--- src/rtl/sevenseg_scan_decoder.sv ---
// Receive-side monitor for an 8-digit multiplexed 7-segment bus: synchronizes the scan, waits for each
// digit to settle, decodes its segment pattern to a hex nibble and publishes a complete 32-bit frame.
module sevenseg_scan_decoder #(
  parameter int SYNC_STAGES = 2,
  parameter int SETTLE      = 4
) (
  input  logic        clk,
  input  logic        rst,
  input  logic [7:0]  anode,
  input  logic [6:0]  cathode,
  input  logic        DP,
  output logic [31:0] value,
  output logic [7:0]  dp_mask,
  output logic [7:0]  blank_mask,
  output logic        frame_valid,
  output logic        frame_err
);

  localparam int CNT_W = $clog2(SETTLE + 1);
  localparam logic [CNT_W-1:0] SETTLE_CNT = CNT_W'(SETTLE);

  typedef enum logic [1:0] {S_IDLE, S_SETTLE, S_HOLD} state_t;

  logic [SYNC_STAGES-1:0][15:0] sync_q, sync_d;
  logic [7:0]       a_s;
  logic [6:0]       c_s;
  logic             dp_s;

  state_t           state_q, state_d;
  logic [2:0]       idx_q, idx_d;
  logic [CNT_W-1:0] cnt_q, cnt_d;
  logic [7:0]       mask_q, mask_d;
  logic [31:0]      slot_nib_q, slot_nib_d;
  logic [7:0]       slot_dp_q, slot_dp_d;
  logic [7:0]       slot_blank_q, slot_blank_d;
  logic [7:0]       slot_err_q, slot_err_d;
  logic [31:0]      value_q, value_d;
  logic [7:0]       dp_mask_q, dp_mask_d;
  logic [7:0]       blank_mask_q, blank_mask_d;
  logic             frame_valid_q, frame_valid_d;
  logic             frame_err_q, frame_err_d;

  logic [2:0]       a_idx;
  logic             a_onehot;
  logic             a_same;
  logic             capture;
  logic             dispatch;
  logic             frame_done;
  logic [3:0]       dec_nib;
  logic             dec_blank;
  logic             dec_err;

  // Anode, cathode and DP share one synchronizer chain so a digit's pattern stays aligned with its enable
  always_comb begin
    sync_d[0] = {DP, cathode, anode};
    for (int i = 1; i < SYNC_STAGES; i++) sync_d[i] = sync_q[i-1];
  end

  assign a_s  = sync_q[SYNC_STAGES-1][7:0];
  assign c_s  = sync_q[SYNC_STAGES-1][14:8];
  assign dp_s = sync_q[SYNC_STAGES-1][15];

  always_comb begin
    a_idx = 3'd0;
    for (int i = 0; i < 8; i++) begin
      if (!a_s[i]) a_idx = 3'(i);
    end
  end

  assign a_onehot   = $onehot(~a_s);
  assign a_same     = (a_s == ~(8'd1 << idx_q));
  assign frame_done = (mask_q == 8'hFF);

  always_comb begin
    dec_nib   = 4'h0;
    dec_blank = 1'b0;
    dec_err   = 1'b0;
    case (c_s)
      7'h40:   dec_nib = 4'h0;
      7'h79:   dec_nib = 4'h1;
      7'h24:   dec_nib = 4'h2;
      7'h30:   dec_nib = 4'h3;
      7'h19:   dec_nib = 4'h4;
      7'h12:   dec_nib = 4'h5;
      7'h02:   dec_nib = 4'h6;
      7'h78:   dec_nib = 4'h7;
      7'h00:   dec_nib = 4'h8;
      7'h10:   dec_nib = 4'h9;
      7'h08:   dec_nib = 4'hA;
      7'h03:   dec_nib = 4'hB;
      7'h46:   dec_nib = 4'hC;
      7'h21:   dec_nib = 4'hD;
      7'h06:   dec_nib = 4'hE;
      7'h0E:   dec_nib = 4'hF;
      7'h7F:   dec_blank = 1'b1;
      default: dec_err = 1'b0 | 1'b1;
    endcase
  end

  // Any change of the selected anode re-dispatches: a new single-low digit restarts settling, anything else idles
  always_comb begin
    state_d  = state_q;
    idx_d    = idx_q;
    cnt_d    = cnt_q;
    capture  = 1'b0;
    dispatch = 1'b0;
    case (state_q)
      S_IDLE: dispatch = 1'b1;
      S_SETTLE: begin
        if (!a_same) begin
          dispatch = 1'b1;
        end else if (cnt_q == SETTLE_CNT) begin
          capture = 1'b1;
          state_d = S_HOLD;
        end else begin
          cnt_d = cnt_q + CNT_W'(1);
        end
      end
      S_HOLD: dispatch = !a_same;
      default: state_d = S_IDLE;
    endcase
    if (dispatch) begin
      if (a_onehot) begin
        state_d = S_SETTLE;
        idx_d   = a_idx;
        cnt_d   = CNT_W'(1);
      end else begin
        state_d = S_IDLE;
      end
    end
  end

  // The cycle after the mask fills, publish the shadow slots and start the next frame from an empty mask
  always_comb begin
    mask_d       = frame_done ? 8'h00 : mask_q;
    slot_err_d   = frame_done ? 8'h00 : slot_err_q;
    slot_nib_d   = slot_nib_q;
    slot_dp_d    = slot_dp_q;
    slot_blank_d = slot_blank_q;
    if (capture) begin
      mask_d[idx_q]                   = 1'b1;
      slot_nib_d[{idx_q, 2'b00} +: 4] = dec_nib;
      slot_dp_d[idx_q]                = ~dp_s;
      slot_blank_d[idx_q]             = dec_blank;
      slot_err_d[idx_q]               = dec_err;
    end
    value_d       = frame_done ? slot_nib_q   : value_q;
    dp_mask_d     = frame_done ? slot_dp_q    : dp_mask_q;
    blank_mask_d  = frame_done ? slot_blank_q : blank_mask_q;
    frame_err_d   = frame_done ? |slot_err_q  : frame_err_q;
    frame_valid_d = frame_done;
  end

  always_ff @(posedge clk or posedge rst) begin
    if (rst) begin
      sync_q        <= '1;
      state_q       <= S_IDLE;
      idx_q         <= 3'd0;
      cnt_q         <= '0;
      mask_q        <= 8'h00;
      slot_nib_q    <= 32'h0;
      slot_dp_q     <= 8'h00;
      slot_blank_q  <= 8'h00;
      slot_err_q    <= 8'h00;
      value_q       <= 32'h0;
      dp_mask_q     <= 8'h00;
      blank_mask_q  <= 8'h00;
      frame_valid_q <= 1'b0;
      frame_err_q   <= 1'b0;
    end else begin
      sync_q        <= sync_d;
      state_q       <= state_d;
      idx_q         <= idx_d;
      cnt_q         <= cnt_d;
      mask_q        <= mask_d;
      slot_nib_q    <= slot_nib_d;
      slot_dp_q     <= slot_dp_d;
      slot_blank_q  <= slot_blank_d;
      slot_err_q    <= slot_err_d;
      value_q       <= value_d;
      dp_mask_q     <= dp_mask_d;
      blank_mask_q  <= blank_mask_d;
      frame_valid_q <= frame_valid_d;
      frame_err_q   <= frame_err_d;
    end
  end

  assign value       = value_q;
  assign dp_mask     = dp_mask_q;
  assign blank_mask  = blank_mask_q;
  assign frame_valid = frame_valid_q;
  assign frame_err   = frame_err_q;

endmodule

--- config.mk ---
export PLATFORM = ihp-sg13g2
export DESIGN_NAME = sevenseg_scan_decoder
export DESIGN_NICKNAME = d
export VERILOG_FILES = /design/src/rtl/sevenseg_scan_decoder.sv
export SDC_FILE = /design/constraint.sdc
export NUM_CORES = 1
export LEC_CHECK = 0
export BUFFER_PORTS_ARGS = -buffer_cell sg13g2_buf_4
export CAP_MARGIN = 10
export CORE_UTILIZATION = 53
export CTS_BUF_LIST = sg13g2_buf_8
export CTS_CLUSTER_DIAMETER = 60
export DETAILED_ROUTE_END_ITERATION = 6
export GPL_ROUTABILITY_DRIVEN = 1
export PLACE_DENSITY = 0.79
export SLEW_MARGIN = 20
export SYNTH_ARGS = -nofsm -noshare
export SYNTH_HDL_FRONTEND = slang
export SYNTH_SLANG_ARGS = --single-unit
--- constraint.sdc ---
create_clock -name clk -period 4.28 [get_ports clk]
set_input_delay 0.428 -clock clk [delete_from_list [all_inputs] [get_ports clk]]
set_output_delay 0.428 -clock clk [all_outputs]
set_load 0.02 [all_outputs]
; ---- Word level (Yosys, flattened, before mapping)
; Cells that the tools add are included.
; W data, S select, Z words.
[word_totals]
register_bits = 154
in_bits = 18
out_inout_bits = 50
wordCells = 102
[op_classes]
n_addsub = 9
n_lt_le_gt_ge = 2
eq_ne = 25
shifts = 3
n_mux = 35
bitwise_logic = 4
n_reduce_logical = 9
[op_table]
columns = op, n
row1 = $pmux W4 S15, 1
row2 = $eq A7 B7 Y1 const B, 5
row3 = $mux W3, 11
row4 = $bwmux W32, 1
row5 = $mux W8, 4
row6 = $shift A4 B7 Y32 const A, 1
row7 = $shiftx A4 B7 Y32, 1
row8 = $bwmux W8, 3
row9 = $eq A7 B5 Y1 const B, 3
row10 = $eq A7 B6 Y1 const B, 3
row11 = $reduce_or A17 Y1, 1
row12 = $not A8 Y8, 2
row13 = $eq A7 B2 Y1 const B, 2
row14 = $eq A7 B4 Y1 const B, 2
row15 = $mux W1, 9
row16 = $add A1 B1 Y2, 4
row17 = $eq A8 B8 Y1, 1
row18 = $eq A8 B8 Y1 const B, 1
row19 = $or A8 B8 Y8, 1
row20 = $reduce_or A8 Y1, 1
row21 = $shl A1 B3 Y8 const A, 1
row22 = $eq A7 B3 Y1 const B, 1
row23 = $logic_not A7 Y1, 1
row24 = $neg A5 Y7, 1
row25 = 22 further kinds, 26

; ---- Longest topological paths before layout
; Gate-level depths: netlist of run 1.
[depth]
depth_word = 7
depth_mapped = 10
mapped_depth_nobuf = 7

; ---- Least setup slack after synthesis of run 1
; Ideal clock, no wire load.
[synth_timing]
path_type = reg-to-reg
from = register idx_q[0]
to = register slot_nib_q[20]
t_arrival_ps = 1235
required_time_ps = 4157
setup_slack_ps = 2922
stages_incl_launch_ff = 11
path_buffers = 3
synth_period_minus_slack_ps = 1358
cell_sequence = dfrbpq_1 -> buf_8 -> nor2b_1 -> and3_1 -> a221oi_1 -> a21oi_2 -> and2_2 -> buf_8 -> and4_1 -> buf_8 -> mux2_1
[synth_via]
elab_chain_cells = 5
[synth_rtl]
columns = element, line_no
row1 = from (decl), 30  ; logic [2:0] idx_q, idx_d;
row2 = from (signal assigned), 173  ; idx_q <= idx_d;
row3 = "parallel branches: the longest is 5 deep, another holds $neg A5 Y7", --
row4 = to (signal assigned), 176  ; slot_nib_q <= slot_nib_d;
row5 = to (decl), 33  ; logic [31:0] slot_nib_q, slot_nib_d;
; Several ways; the timed one is not identified.
; A chain may end at the register's enable or synchronous reset.

; ---- Final worst setup path of run 1
[layout_timing]
from = register idx_q[0]
to = register slot_dp_q[4]
[layout_via]
elab_chain_cells = 5
[layout_rtl]
columns = element, line_no
row1 = $lt A3 B4 Y1 (implied by the code) (tied with other cells), 143  ; slot_dp_d[idx_q] = ~dp_s;
row2 = $logic_and A1 B1 Y1 (implied by the code) / $not A8 Y8 (equally long branches), "143, 71"
row3 = $mux W1 (implied by the code) / $eq A8 B8 Y1 (equally long branches), "143, 71"
row4 = $demux W1 S3 / $mux W1 (equally long branches), "143, 110"
row5 = $bwmux W8 / $mux W1 (equally long branches), "143, 107"
row6 = to (signal assigned), 177  ; slot_dp_q <= slot_dp_d;
row7 = to (decl), 34  ; logic [7:0] slot_dp_q, slot_dp_d;
; Several ways; a longest one is shown, not always the timed one.

==> out/metrics.json, run 1 <==
{
  "timing.setup.tns_ns": 0,
  "synth_mux_area_share_pct": 16.7,
  "antennaDiodeCount": 0,
  "final-hold-violation-count": 0,
  "tritoncts.num_buffers": 49,
  "clock_sinks": 154,
  "slew-limit-headroom_pct": 73.2,
  "initial_drt_pass_iterations": 4,
  "dpl_cell_area_um2": 12600,
  "timing_worst_slew_pin_value_ns": 0.672,
  "finalSetupViolations": 0,
  "routed_wl_mm": 18.0,
  "ctsRootBufferMaster": "sg13g2_buf_8",
  "achievable-frequency_ghz": 0.510,
  "slowest_cell_on_the_critical_path": "sg13g2_nand4_1",
  "detail_route.wl_per_cell_um": 28.9,
  "cp_slowest_stage_delay_ns": 0.57,
  "power.density_cell_area_nw_per_um2": 248,
  "cp_max_fo": 8,
  "multiInputGateArea_um2": 3560,
  "worst_ep_arrival_time_ns": 2.13,
  "cts.reportedPaths.clkPinSlew_ns": 0.02,
  "power.leakage_uw": 0.583,
  "die_w_um": 184,
  "post_synth.cell_area_avg_um2": 23.7,
  "seq_area_frac_synth_pct": 64.4,
  "globalRouteTotalUtil_pct": 7.30,
  "post-route-drc-count": 0,
  "metal3WireLength_mm": 7.95,
  "worst_endpoint_required_time_ns": 4.45,
  "synth_flop_cell": "sg13g2_dfrbpq_1",
  "top_level_ports": 68,
  "fill_cells": 949,
  "synthXorXnorAreaFrac_pct": 1.12,
  "antenna_violating_nets_post_route": 0,
  "synth_top_area_share_pct": 64.4,
  "fin_hold_ws_ns": 0.191,
  "ctsHtreeMaxLevel": 5,
  "detail_route.vias_per_cell": 6.34,
  "core_area_um2": 21300,
  "synth.most_common_cell": "sg13g2_dfrbpq_1",
  "depth_of_the_worst_register_to_register_path": 8,
  "setup_slack_ns": 2.32,
  "synth.net_count": 512,
  "synth_area_um2": 11700,
  "synth_simple_gate_area_share_pct": 8.48,
  "place_hpwl_mm": 12.5,
  "fin_area_um2": 13800,
  "numPortBuffers": 67,
  "grt_start_max_net_pins": 17,
  "die_area_um2": 33700,
  "nWellTaps": 0,
  "hold-path-endpoint": "c_s[4]",
  "cts_hold_buf": 0,
  "path_class": "flop to flop",
  "worstPathCellList": "buf_1 -> nor2b_1 -> and3_1 -> a221oi_1 -> a21oi_2 -> and2_2 -> nand4_1 -> mux2_1",
  "num-nets-final": 635,
  "rows": 38,
  "critPathCaptureType": "flop",
  "detail_route.wirelength.metal2_mm": 9.48,
  "dieHeight_um": 184,
  "seq_area_um2": 7540,
  "failed_checks": "fanout limit",
  "pre_cts_ws_ns": 2.33,
  "vdd.ir_drop.worst_mv": 2.04,
  "start_util_pct": 55.0,
  "drt_iter0_drc": 173,
  "clkLatencyLatePin_ns": 0.30,
  "first_global_vias": 4177,
  "min_period_ns": 1.96,
  "tritoncts_clock_tree": "done",
  "area_growth_syn_to_layout_pct": 17.5,
  "finClkSkew_ns": 0.0107,
  "timing.hold.worst_path_depth": 0,
  "drive_gt1_share_pct": 19.6,
  "cell_family_with_the_largest_share_of_critical_path_delay": "simple AND/OR/NAND/NOR gates",
  "largest_family_of_logic_cells_by_synthesized_area": "multiplexers",
  "rsz0062_at_grt": "no",
  "critPathLaunchType": "flop",
  "run_status": "finished with violations",
  "post-cts-setup-buffer-count": 0,
  "netlist_top_cells_area": "sg13g2_dfrbpq_1 (64%), sg13g2_mux2_1 (17%), sg13g2_o21ai_1 (1.6%)",
  "cts.repair.resized": 0,
  "grt_first_pass_wirelength_mm": 28.3,
  "r2r_slack_ns": 2.32,
  "number_of_antenna_violations_at_the_first_check_in_global_routing": 0,
  "synth-warning-count": 1,
  "ctsLongestPathBuffers": 3,
  "cp_num_buf_inv": 1,
  "fanout_violations": 1,
  "synthDistinctLibCells": 32,
  "reg_to_reg_endpoint": "slot_dp_q[4]",
  "r2r_start": "idx_q[0]",
  "slew_viol_final": 0,
  "synth_compound_area_share_pct": 4.09,
  "worst_hold_path_type": "flop to flop",
  "route.metal4.wl_um": 533,
  "synth-seq-cells": 154,
  "holdCritStartpoint": "sync_d[28]",
  "cap_viol_max_count": 0,
  "postSynthCellCount": 494,
  "yosys-top-cells-count": "sg13g2_dfrbpq_1 (154), sg13g2_mux2_1 (108), sg13g2_inv_1 (34)",
  "layout_worst_path_cycle_share_pct": 45.8,
  "gp_routability_congestion": 0.491,
  "detailed_route_via_count": 3939,
  "remaining_overflow_grt": 0,
  "yosysTopAreaCell": "sg13g2_dfrbpq_1"
}
[per-layer routing]
metal   global-route usage (%)  vias up  share of wire [%]
Metal5                       0        -                  0
Metal4                   0.465        0                3.0
Metal3                    11.5       80                 44
Metal2                    18.0     1794                 53
Metal1                       -     2065                  -
[cell type report]
type,count,share of cell area [%]
timing repair buffer,109,9.29
clock inverter,6,0.237
sequential,154,54.8
multi-input combinational,269,25.9
inverter,34,1.35
clock buffer,49,8.40
[worst max-delay path by stage]
| stage | start | to | depth (start not counted) |
|---|---|---|---|
| floorplan | rst | a_s[0] | 1 |
| global placement | idx_q[1] | slot_nib_q[18] | 8 |
| detailed placement | idx_q[0] | slot_nib_q[17] | 8 |
| CTS | idx_q[0] | slot_dp_q[4] | 8 |
| global route | idx_q[1] | slot_nib_q[17] | 8 |
| finish | idx_q[0] | slot_dp_q[4] | 8 |
[flip-flops by register name, summed over array words and instances, names as in the netlist]
signal        flops
dp_s              1
dp_mask           8
frame_valid       1
slot_blank_q      8
a_s               8
state_q           2
idx_q             3
mask_q            8
blank_mask        8
sync_d           16
c_s               7
slot_dp_q         8
slot_nib_q       32
slot_err_q        8
cnt_q             3
value            32
frame_err         1
[placed cells by master (no fill, tap or decap), drive strengths merged]
| cell | instances |
|---|---|
| xnor2 | 6 |
| buf | 158 |
| and2 | 19 |
| a22oi | 6 |
| a21o | 7 |
| nand4 | 12 |
| nor3 | 5 |
| and3 | 3 |
| a21oi | 12 |
| or4 | 1 |
| nor2 | 20 |
| o21ai | 21 |
| nand3b | 4 |
| xor2 | 3 |
| nand3 | 6 |
| nand2b | 5 |
| a221oi | 1 |
| nand2 | 12 |
| nor2b | 5 |
| mux2 | 108 |
| or2 | 3 |
| inv | 40 |
| and4 | 5 |
| nor4 | 5 |
| dfrbpq | 154 |
[metrics by stage]
stage | power (uW) | std cells | utilization (%)
after global placement | 2130 | 566 | 59.0
after detailed placement | 2140 | 566 | 59.0
after floorplan | 2140 | 494 | -
final | 3410 | 621 | 64.6
after global routing | 3510 | 621 | 64.6
after CTS | 3420 | 621 | 64.6
[cell families (layout without fill, tap and decap cells)]
family,count (synthesis),in the layout
buffers and inverters,71,198
xor gates and xnor gates,9,9
muxes,108,108
DFF,154,154
AOI/OAI and AO/OA,47,47
and+or+nand+nor,105,105
[worst reg2reg max path: cells and delay by family, from the launching register on]
| family | cells | stage delay (ns) |
|---|---|---|
| flops | 1 | 0.20 |
| simple gates | 4 | 1.05 |
| buf+inv | 1 | 0.17 |
| compound gates | 2 | 0.17 |
| mux | 1 | 0.26 |
[where the power goes]
group          total, uW  switching [uW]  internal, uW
sequential          1990            17.9          1970
combinational        144            88.6          55.0
clock               1280             436           841
total               3410             543          2870
No activity file was read; power rests on OpenSTA's default activity.
==> inputs of run 2 (changes only) <==
- ABC_AREA: default -> 1
- clock period: 4.28 -> 1.95 ns (I/O delays scaled with it)
==> run 2 against run 1 <==
Compared with the run above:
- sequential power is 120% higher
- first-iteration DRC count increased by 110%
- sequential cell count did not move
- via count increased by 21%
- the run still ends with fanout limit unresolved
- critical path depth rose by 10
- total power increased by 120%
- non-clock buffer count is 38 higher
- register-to-register slack worse by 2.2 ns
- global-route usage grew 0.52 points
- largest power group unchanged
- critical path type unchanged
==> out/metrics.json, run 2 <==
{
  "run_status": "finished with violations",
  "failed_checks": "fanout limit",
  "finalSetupViolations": {"value": 0, "change": "unchanged"},
  "place_hpwl": {"value": 14.0, "unit": "mm", "change": "+12%"},
  "synth.most_common_cell": "sg13g2_nand2_1",
  "vdd.ir_drop.worst": {"value": 7.11, "unit": "mV", "change": "+250%"},
  "power": {"value": 7620, "unit": "uW", "change": "+120%"},
  "seq_area_frac_synth": {"value": 62.9, "unit": "%", "change": "-1.5 points"},
  "power.density_cell_area": {"value": 528, "unit": "nW/um2", "change": "+110%"},
  "antennaDiodeCount": {"value": 0, "change": "unchanged"},
  "synth_flop_cell": "sg13g2_dfrbpq_1",
  "fill_cells": {"value": 962, "change": "+1.4%"},
  "worst_endpoint_required_time": {"value": 2.12, "unit": "ns", "change": "-2.33 ns"},
  "synth_mux_area_share": {"value": 4.54, "unit": "%", "change": "-12 points"},
  "reg_to_reg_endpoint": "state_q[1]",
  "synthDistinctLibCells": {"value": 28, "change": "-13%"},
  "cell_int_power": {"value": 6330, "unit": "uW", "change": "+120%"},
  "fanout_violations": {"value": 1, "change": "unchanged"},
  "mostFrequentLayoutCells": "sg13g2_nand2_1 (157), sg13g2_dfrbpq_1 (152), sg13g2_inv_1 (72)",
  "number_of_antenna_violations_at_the_first_check_in_global_routing": {"value": 0, "change": "unchanged"},
  "critPathLaunchType": "flop",
  "drt_iter0_drc": {"value": 368, "change": "+110%"},
  "yosys-top-cells-count": "sg13g2_nand2_1 (157), sg13g2_dfrbpq_1 (154), sg13g2_inv_1 (67)",
  "share_clk_of_total_power": {"value": 36.7, "unit": "%", "change": "-0.8 points"},
  "critPathCaptureType": "flop",
  "cell_family_with_the_largest_share_of_critical_path_delay": "buffers and inverters",
  "most_frequent_standard_cell_in_the_layout_excluding_fill_and_tap_cells": "sg13g2_nand2_1",
  "layout_worst_path_cycle_share": {"value": 94.7, "unit": "%", "change": "+49 points"},
  "ctsLongestPathBuffers": {"value": 3, "change": "unchanged"},
  "core_area": {"value": 22100, "unit": "um2", "change": "+3.6%"},
  "gp_routability_congestion": {"value": 0.474, "change": "-3.5%"},
  "path_class": "flop to flop",
  "worst_hold_path_type": "input port to flop",
  "power_switching": {"value": 1290, "unit": "uW", "change": "+140%"},
  "post_synth.cell_area_avg": {"value": 19.0, "unit": "um2", "change": "-20%"},
  "clock_sinks": {"value": 154, "change": "unchanged"},
  "final-hold-violation-count": {"value": 0, "change": "unchanged"},
  "sequentialPowerShare": {"value": 57.5, "unit": "%", "change": "-0.8 points"},
  "ctsRootBufferMaster": "sg13g2_buf_8",
  "netlist_top_cells_area": "sg13g2_dfrbpq_1 (63%), sg13g2_nand2_1 (9.5%), sg13g2_mux2_1 (4.5%)",
  "synth-warning-count": {"value": 1, "change": "unchanged"},
  "post-route-drc-count": {"value": 0, "change": "unchanged"},
  "cp_num_buf_inv": {"value": 9, "change": "+8"},
  "drive_gt1_share": {"value": 18.9, "unit": "%", "change": "-0.73 points"},
  "holdCritStartpoint": "anode[6]",
  "clkLatencyLatePin": {"value": 0.30, "unit": "ns", "change": "about the same"},
  "num-nets-final": {"value": 823, "change": "+30%"},
  "detailed_route_via_count": {"value": 4757, "change": "+21%"},
  "top_level_ports": {"value": 68, "change": "unchanged"},
  "top_signal_layer_used": "Metal4",
  "worst_ep_arrival_time": {"value": 2.02, "unit": "ns", "change": "-0.11 ns"},
  "numPortBuffers": {"value": 67, "change": "unchanged"},
  "postSynthCellCount": {"value": 632, "change": "+28%"},
  "routed_wl": {"value": 19.6, "unit": "mm", "change": "+8.9%"},
  "r2r_slack": {"value": 0.10, "unit": "ns", "change": "-2.22 ns"},
  "antenna_violating_nets_post_route": {"value": 0, "change": "unchanged"},
  "detail_route.wirelength.metal2": {"value": 10.7, "unit": "mm", "change": "+13%"},
  "detail_route.vias_per_cell": {"value": 5.88, "change": "-7.3%"},
  "fin_hold_ws": {"value": 0.0208, "unit": "ns", "change": "-0.170 ns"},
  "ctsHtreeMaxLevel": {"value": 5, "change": "unchanged"},
  "route.metal4.wl": {"value": 947, "unit": "um", "change": "+78%"},
  "die_w": {"value": 185, "unit": "um", "change": "+0.96%"},
  "nWellTaps": {"value": 0, "change": "unchanged"},
  "globalRouteTotalUtil": {"value": 7.83, "unit": "%", "change": "+0.52 points"},
  "slew-limit-headroom": {"value": 79.4, "unit": "%", "change": "+6.2 points"},
  "power.leakage": {"value": 0.601, "unit": "uW", "change": "+3.0%"},
  "dieHeight": {"value": 185, "unit": "um", "change": "+0.96%"},
  "synthXorXnorAreaFrac": {"value": 0.605, "unit": "%", "change": "-0.51 points"},
  "power_frac_comb": {"value": 5.7, "unit": "%", "change": "+1.5 points"},
  "synth_area": {"value": 12000, "unit": "um2", "change": "+2.4%"},
  "cap_viol_max_count": {"value": 0, "change": "unchanged"},
  "r2r_start": "idx_q[2]",
  "synth_compound_area_share": {"value": 4.89, "unit": "%", "change": "+0.80 points"},
  "timing.hold.worst_path_depth": {"value": 2, "change": "+2"},
  "largest_family_of_logic_cells_by_synthesized_area": "simple AND/OR/NAND/NOR gates",
  "start_util": {"value": 54.3, "unit": "%", "change": "-0.66 points"},
  "worstPathCellList": "buf_2 -> inv_16 -> nand3_1 -> nand2_1 -> nand2_1 -> nand2_1 -> nor2_2 -> nand3_1 -> nor2_2 -> nand2_2 -> buf_1 -> buf_1 -> buf_1 -> buf_1 -> buf_1 -> buf_1 -> buf_1 -> o21ai_1",
  "cp_max_fo": {"value": 6, "change": "-2"},
  "tritoncts_clock_tree": "done",
  "synth_simple_gate_area_share": {"value": 19.8, "unit": "%", "change": "+11 points"},
  "detail_route.wl_per_cell": {"value": 24.2, "unit": "um", "change": "-16%"},
  "swShare": {"value": 17.0, "unit": "%", "change": "+1.0 points"},
  "grt_first_pass_wirelength": {"value": 31.3, "unit": "mm", "change": "+11%"},
  "rows": {"value": 39, "change": "+2.6%"},
  "synth-seq-cells": {"value": 154, "change": "unchanged"},
  "slew_viol_final": {"value": 0, "change": "unchanged"},
  "synth_top_area_share": {"value": 62.9, "unit": "%", "change": "-1.5 points"},
  "path_common_cell": "sg13g2_buf_1",
  "timing_worst_slew_pin_value": {"value": 0.515, "unit": "ns", "change": "-0.156 ns"},
  "metal3WireLength": {"value": 7.92, "unit": "mm", "change": "-0.29%"},
  "yosysTopAreaCell": "sg13g2_dfrbpq_1",
  "achievable-frequency": {"value": 0.541, "unit": "GHz", "change": "+6.2%"},
  "depth_of_the_worst_register_to_register_path": {"value": 18, "change": "+10"},
  "cts.reportedPaths.clkPinSlew": {"value": 0.03, "unit": "ns", "change": "about the same"},
  "hold-path-endpoint": "sync_d[22]",
  "first_global_vias": {"value": 4899, "change": "+17%"},
  "min_period": {"value": 1.85, "unit": "ns", "change": "-0.114 ns"},
  "slowest_cell_on_the_critical_path": "sg13g2_dfrbpq_1",
  "grt_start_max_net_pins": {"value": 17, "change": "unchanged"},
  "cp_slowest_stage_delay": {"value": 0.20, "unit": "ns", "change": "-0.37 ns"},
  "remaining_overflow_grt": {"value": 0, "change": "unchanged"},
  "area_growth_syn_to_layout_pct": 20.5,
  "synth.net_count": {"value": 650, "change": "+27%"},
  "finClkSkew": {"value": 0.00700, "unit": "ns", "change": "-0.00372 ns"},
  "die_area": {"value": 34400, "unit": "um2", "change": "+1.9%"},
  "initial_drt_pass_iterations": {"value": 4, "change": "unchanged"},
  "tritoncts.num_buffers": {"value": 49, "change": "unchanged"}
}
run 2: cell types whose count changed after synthesis, sizes merged, moves of 4 or more:
cell   delta
nand2   +158
mux2     -78
nand3    +49
inv      +36
o21ai    +31
and2     -17
buf      -12
nor3      +8
a22oi     -6
a21oi     -5
nand4     -5
and4      -4
run 2: kinds of logic after synthesis:
logic type	after synthesis
AO/OA/AOI/OAI	63
flip-flops	154
buffers and inverters	95
XOR/XNOR	5
multiplexers	30
AND/OR/NAND/NOR	285
run 2: final cells by class:
type                       instances  area, um2  share of cell area [%]
clock buffer                      49       1160                    8.00
inverter                          70        430                    2.98
sequential                       154       7550                    52.3
clock inverter                     6       32.7                   0.226
timing repair buffer             147       1700                    11.8
multi-input combinational        383       3570                    24.7
run 2: layer usage:
| layer | track usage [%] | up-vias |
|---|---|---|
| Metal3 | 11.7 | 139 |
| Metal2 | 20.5 | 2091 |
| Metal5 | 0 | - |
| Metal1 | - | 2527 |
| Metal4 | 0.0392 | 0 |
run 2: worst max-delay path by stage:
stage                     slack [ns]  cells past startpoint     start              end
after global routing           -0.03                     18  idx_q[2]       state_q[1]
after CTS                       0.08                     13  idx_q[1]   slot_nib_q[18]
after detailed placement        0.14                     13  idx_q[1]    slot_nib_q[1]
final                           0.10                     18  idx_q[2]       state_q[1]
after floorplan                 0.21                      1       rst           a_s[0]
after global placement          0.28                     12  idx_q[0]  slot_blank_q[4]
run 2: worst reg2reg max path, stage by stage (launching register included):
cell and delay, ns:
sg13g2_dfrbpq_1 0.20, sg13g2_buf_2 0.19, sg13g2_inv_16 0.05, sg13g2_nand3_1 0.07
sg13g2_nand2_1 0.06, sg13g2_nand2_1 0.04, sg13g2_nand2_1 0.07, sg13g2_nor2_2 0.07
sg13g2_nand3_1 0.17, sg13g2_nor2_2 0.12, sg13g2_nand2_2 0.14, sg13g2_buf_1 0.11
sg13g2_buf_1 0.07, sg13g2_buf_1 0.06, sg13g2_buf_1 0.07, sg13g2_buf_1 0.07
sg13g2_buf_1 0.06, sg13g2_buf_1 0.06, sg13g2_o21ai_1 0.03
run 2: metrics by stage:
| step | setup slack, ns | util, % | instance area, um2 | setup TNS [ns] | cells |
|---|---|---|---|---|---|
| detailed placement | 0.138 | 58.7 | 13000 | 0 | 732 |
| floorplan | 0.210 | - | 12000 | 0 | 632 |
| global placement | 0.284 | 58.7 | 13000 | 0 | 732 |
| global route | -0.0311 | 65.4 | 14400 | -0.0311 | 809 |
| finish | 0.102 | 65.4 | 14400 | 0 | 809 |
| CTS | 0.0811 | 64.3 | 14200 | 0 | 790 |
run 2: timing repair:
item	CTS	global route
gates resized for setup	0	4
hold buffers	3	12
setup buffers	0	7
hold endpoints to repair	3	12
setup endpoints to repair	0	31
run 2: power by group through the flow:
stage	registers [uW]	clock network, uW	logic, uW
floorplan	4400	0	395
global placement	4410	0	389
detailed placement	4410	0	411
CTS	4380	2830	415
global route	4390	2980	480
finish	4380	2800	436
==> inputs of run 3 (changes only) <==
--- a/config.mk
+++ b/config.mk
@@ -9,3 +9,2 @@
 export BUFFER_PORTS_ARGS = -buffer_cell sg13g2_buf_4
-export CAP_MARGIN = 10
 export CORE_UTILIZATION = 53
==> constraint.sdc (replaced) <==
create_clock -name clk -period 1.95 [get_ports clk]
set_input_delay 0.585 -clock clk [delete_from_list [all_inputs] [get_ports clk]]
set_output_delay 0.585 -clock clk [all_outputs]
set_load 0.02 [all_outputs]
==> run 3 against run 2 <==
Compared with the run above:
- the flow still finishes with violations (fanout limit)
- combinational power shrank 0.9%
- clock power barely moved
- sequential share of layout area increased by 0.62 points
- via count up 0.65%
- total power shrank 0.10%
- worst hold slack improved by 0.17 ns
- critical path depth down 6
- non-clock buffer count down 11
- die area did not move
==> out/metrics.json, run 3 (synthesis results as in run 2) <==
{
  "globalRouteTotalUtil": {"value": 7.99, "unit": "%", "change": "+0.16 points"},
  "tritoncts.num_buffers": {"value": 49, "change": "unchanged"},
  "clock_sinks": {"value": 154, "change": "unchanged"},
  "failed_checks": "fanout limit",
  "grt_start_max_net_pins": {"value": 17, "change": "unchanged"},
  "die_w": {"value": 185, "unit": "um", "change": "unchanged"},
  "metal3WireLength": {"value": 8.05, "unit": "mm", "change": "+1.7%"},
  "final-hold-violation-count": {"value": 0, "change": "unchanged"},
  "cts.reportedPaths.clkPinSlew": {"value": 0.03, "unit": "ns", "change": "about the same"},
  "ctsLongestPathBuffers": {"value": 3, "change": "unchanged"},
  "cp_max_fo": {"value": 7, "change": "+1"},
  "top_level_ports": {"value": 68, "change": "unchanged"},
  "detailed_route_via_count": {"value": 4788, "change": "+0.65%"},
  "clkLatencyLatePin": {"value": 0.30, "unit": "ns", "change": "about the same"},
  "holdCritStartpoint": "sync_d[24]",
  "reg_to_reg_endpoint": "slot_dp_q[3]",
  "detail_route.vias_per_cell": {"value": 6.00, "change": "+2.0%"},
  "route.metal4.wl": {"value": 636, "unit": "um", "change": "-33%"},
  "post-route-drc-count": {"value": 0, "change": "unchanged"},
  "grt_first_pass_wirelength": {"value": 32.1, "unit": "mm", "change": "+2.7%"},
  "remaining_overflow_grt": {"value": 0, "change": "unchanged"},
  "tritoncts_clock_tree": "done",
  "rsz0062_at_grt": "no",
  "worst_endpoint_required_time": {"value": 2.11, "unit": "ns", "change": "about the same"},
  "antennaDiodeCount": {"value": 0, "change": "unchanged"},
  "ctsRootBufferMaster": "sg13g2_buf_8",
  "fanout_violations": {"value": 1, "change": "unchanged"},
  "rows": {"value": 39, "change": "unchanged"},
  "timing.setup.tns": {"value": 0, "unit": "ns", "change": "unchanged"},
  "critPathCaptureType": "flop",
  "most_frequent_standard_cell_in_the_layout_excluding_fill_and_tap_cells": "sg13g2_nand2_1",
  "fill_cells": {"value": 1016, "change": "+5.6%"},
  "antenna_violating_nets_post_route": {"value": 0, "change": "unchanged"},
  "drt_iter0_drc": {"value": 293, "change": "-20%"},
  "mostFrequentLayoutCells": "sg13g2_nand2_1 (157), sg13g2_dfrbpq_1 (154), sg13g2_inv_1 (72)",
  "start_util": {"value": 54.3, "unit": "%", "change": "unchanged"},
  "worst_ep_arrival_time": {"value": 1.94, "unit": "ns", "change": "-0.08 ns"},
  "depth_of_the_worst_register_to_register_path": {"value": 12, "change": "-6"},
  "placed_cells": {"value": 739, "change": "+0.96%"},
  "ctsHtreeMaxLevel": {"value": 5, "change": "unchanged"},
  "place_hpwl": {"value": 14.2, "unit": "mm", "change": "+1.5%"},
  "multiInputGateArea": {"value": 3580, "unit": "um2", "change": "+0.10%"},
  "path_class": "flop to flop",
  "detail_route.wl_per_cell": {"value": 24.6, "unit": "um", "change": "+1.6%"},
  "numPortBuffers": {"value": 67, "change": "unchanged"},
  "routed_wl": {"value": 19.6, "unit": "mm", "change": "+0.21%"},
  "timing_worst_slew_pin_value": {"value": 0.300, "unit": "ns", "change": "-0.215 ns"},
  "power.leakage": {"value": 0.599, "unit": "uW", "change": "-0.35%"},
  "core_area": {"value": 22100, "unit": "um2", "change": "unchanged"},
  "die_area": {"value": 34400, "unit": "um2", "change": "unchanged"},
  "run_status": "finished with violations",
  "r2r_start": "idx_q[1]",
  "slew-limit-headroom": {"value": 88.0, "unit": "%", "change": "+8.6 points"},
  "fin_cells": {"value": 798, "change": "-1.4%"},
  "finalSetupViolations": {"value": 0, "change": "unchanged"},
  "worst_hold_path_type": "flop to flop",
  "slew_viol_final": {"value": 0, "change": "unchanged"},
  "cts_hold_buf": {"value": 0, "change": "-3"},
  "power.density_cell_area": {"value": 533, "unit": "nW/um2", "change": "+1.1%"},
  "dieHeight": {"value": 185, "unit": "um", "change": "unchanged"},
  "number_of_antenna_violations_at_the_first_check_in_global_routing": {"value": 0, "change": "unchanged"},
  "finClkSkew": {"value": 0.00852, "unit": "ns", "change": "+0.00151 ns"},
  "layout_worst_path_cycle_share": {"value": 91.0, "unit": "%", "change": "-3.8 points"},
  "drive_gt1_share": {"value": 18.8, "unit": "%", "change": "-0.12 points"},
  "cap_viol_max_count": {"value": 0, "change": "unchanged"},
  "vdd.ir_drop.worst": {"value": 8.38, "unit": "mV", "change": "+18%"},
  "path_common_cell": "sg13g2_nor2_2",
  "cp_slowest_stage_delay": {"value": 0.29, "unit": "ns", "change": "+0.09 ns"},
  "worstPathCellList": "buf_2 -> nand4_1 -> nand2_1 -> nand2_1 -> nor2_2 -> nand3_1 -> nor2_2 -> nand2_2 -> nor2_2 -> buf_1 -> nand2_2 -> o21ai_1",
  "gp_routability_congestion": {"value": 0.474, "change": "about the same"},
  "r2r_slack": {"value": 0.18, "unit": "ns", "change": "+0.07 ns"},
  "timing.hold.worst_path_depth": {"value": 0, "change": "-2"},
  "seq_area": {"value": 7540, "unit": "um2", "change": "about the same"},
  "initial_drt_pass_iterations": {"value": 4, "change": "unchanged"},
  "nWellTaps": {"value": 0, "change": "unchanged"},
  "first_global_vias": {"value": 4962, "change": "+1.3%"},
  "critPathLaunchType": "flop",
  "dpl_cell_area": {"value": 13000, "unit": "um2", "change": "+0.71%"},
  "achievable-frequency": {"value": 0.564, "unit": "GHz", "change": "+4.2%"},
  "area_growth_syn_to_layout_pct": 19.0,
  "hold-path-endpoint": "c_s[0]",
  "slowest_cell_on_the_critical_path": "sg13g2_dfrbpq_1",
  "detail_route.wirelength.metal2": {"value": 10.9, "unit": "mm", "change": "+2.1%"},
  "fin_area": {"value": 14300, "unit": "um2", "change": "-1.2%"},
  "min_period": {"value": 1.77, "unit": "ns", "change": "-0.0736 ns"},
  "num-nets-final": {"value": 812, "change": "-1.3%"}
}
[run 3: per-layer routing]
metal | track usage (%) | share of wire (%) | vias to the layer above
Metal5 | 0 | 0 | -
Metal4 | 0.144 | 3.2 | 0
Metal3 | 11.7 | 41 | 126
Metal2 | 21.1 | 56 | 2161
Metal1 | - | - | 2501
[run 3: report_power, final]
group          total (uW)  switching, uW  internal (uW)
combinational         432            291            141
sequential           4380           51.2           4330
clock                2800            952           1840
[run 3: cell type report]
type,count,share of cell area (%)
multi-input cells,383,25.1
flip-flops and latches,154,52.9
clock buffers,49,8.10
inverters,70,3.04
clock inverters,6,0.229
repair buffers,136,10.7
[run 3: timing repair]
action | 4_1_cts | 5_1_grt
endpoints found under the setup margin | 0 | 12
setup buffers | 0 | 4
gates resized for setup | 0 | 2
[run 3: worst max-delay path: cells and delay by family, from the launching register on]
family | cells | cell delay [ns]
simple gates | 9 | 0.94
buf+inv | 2 | 0.35
flops | 1 | 0.29
compound gates | 1 | 0.05
[run 3: metrics by stage]
step / util (%) / setup slack (ns) / hold slack [ns] / total power (uW)
5_1_grt: 64.6 / 0.00576 / 0.190 / 7850
3_5_place_dp: 59.1 / 0.181 / 0.184 / 4830
6_report: 64.6 / 0.176 / 0.187 / 7610
3_3_place_gp: 59.1 / 0.282 / 0.184 / 4800
2_1_floorplan: - / 0.429 / 0.184 / 4790
4_1_cts: 64.5 / 0.168 / 0.188 / 7620
[run 3: how the worst max path moves through the flow]
stage,start,end,cells after the start
final,idx_q[1],slot_dp_q[3],12
after detailed placement,idx_q[1],slot_dp_q[3],12
after floorplan,idx_q[2],slot_err_q[3],13
after CTS,idx_q[1],slot_dp_q[3],12
after global routing,idx_q[1],slot_nib_q[8],13
after global placement,idx_q[1],slot_nib_q[9],13
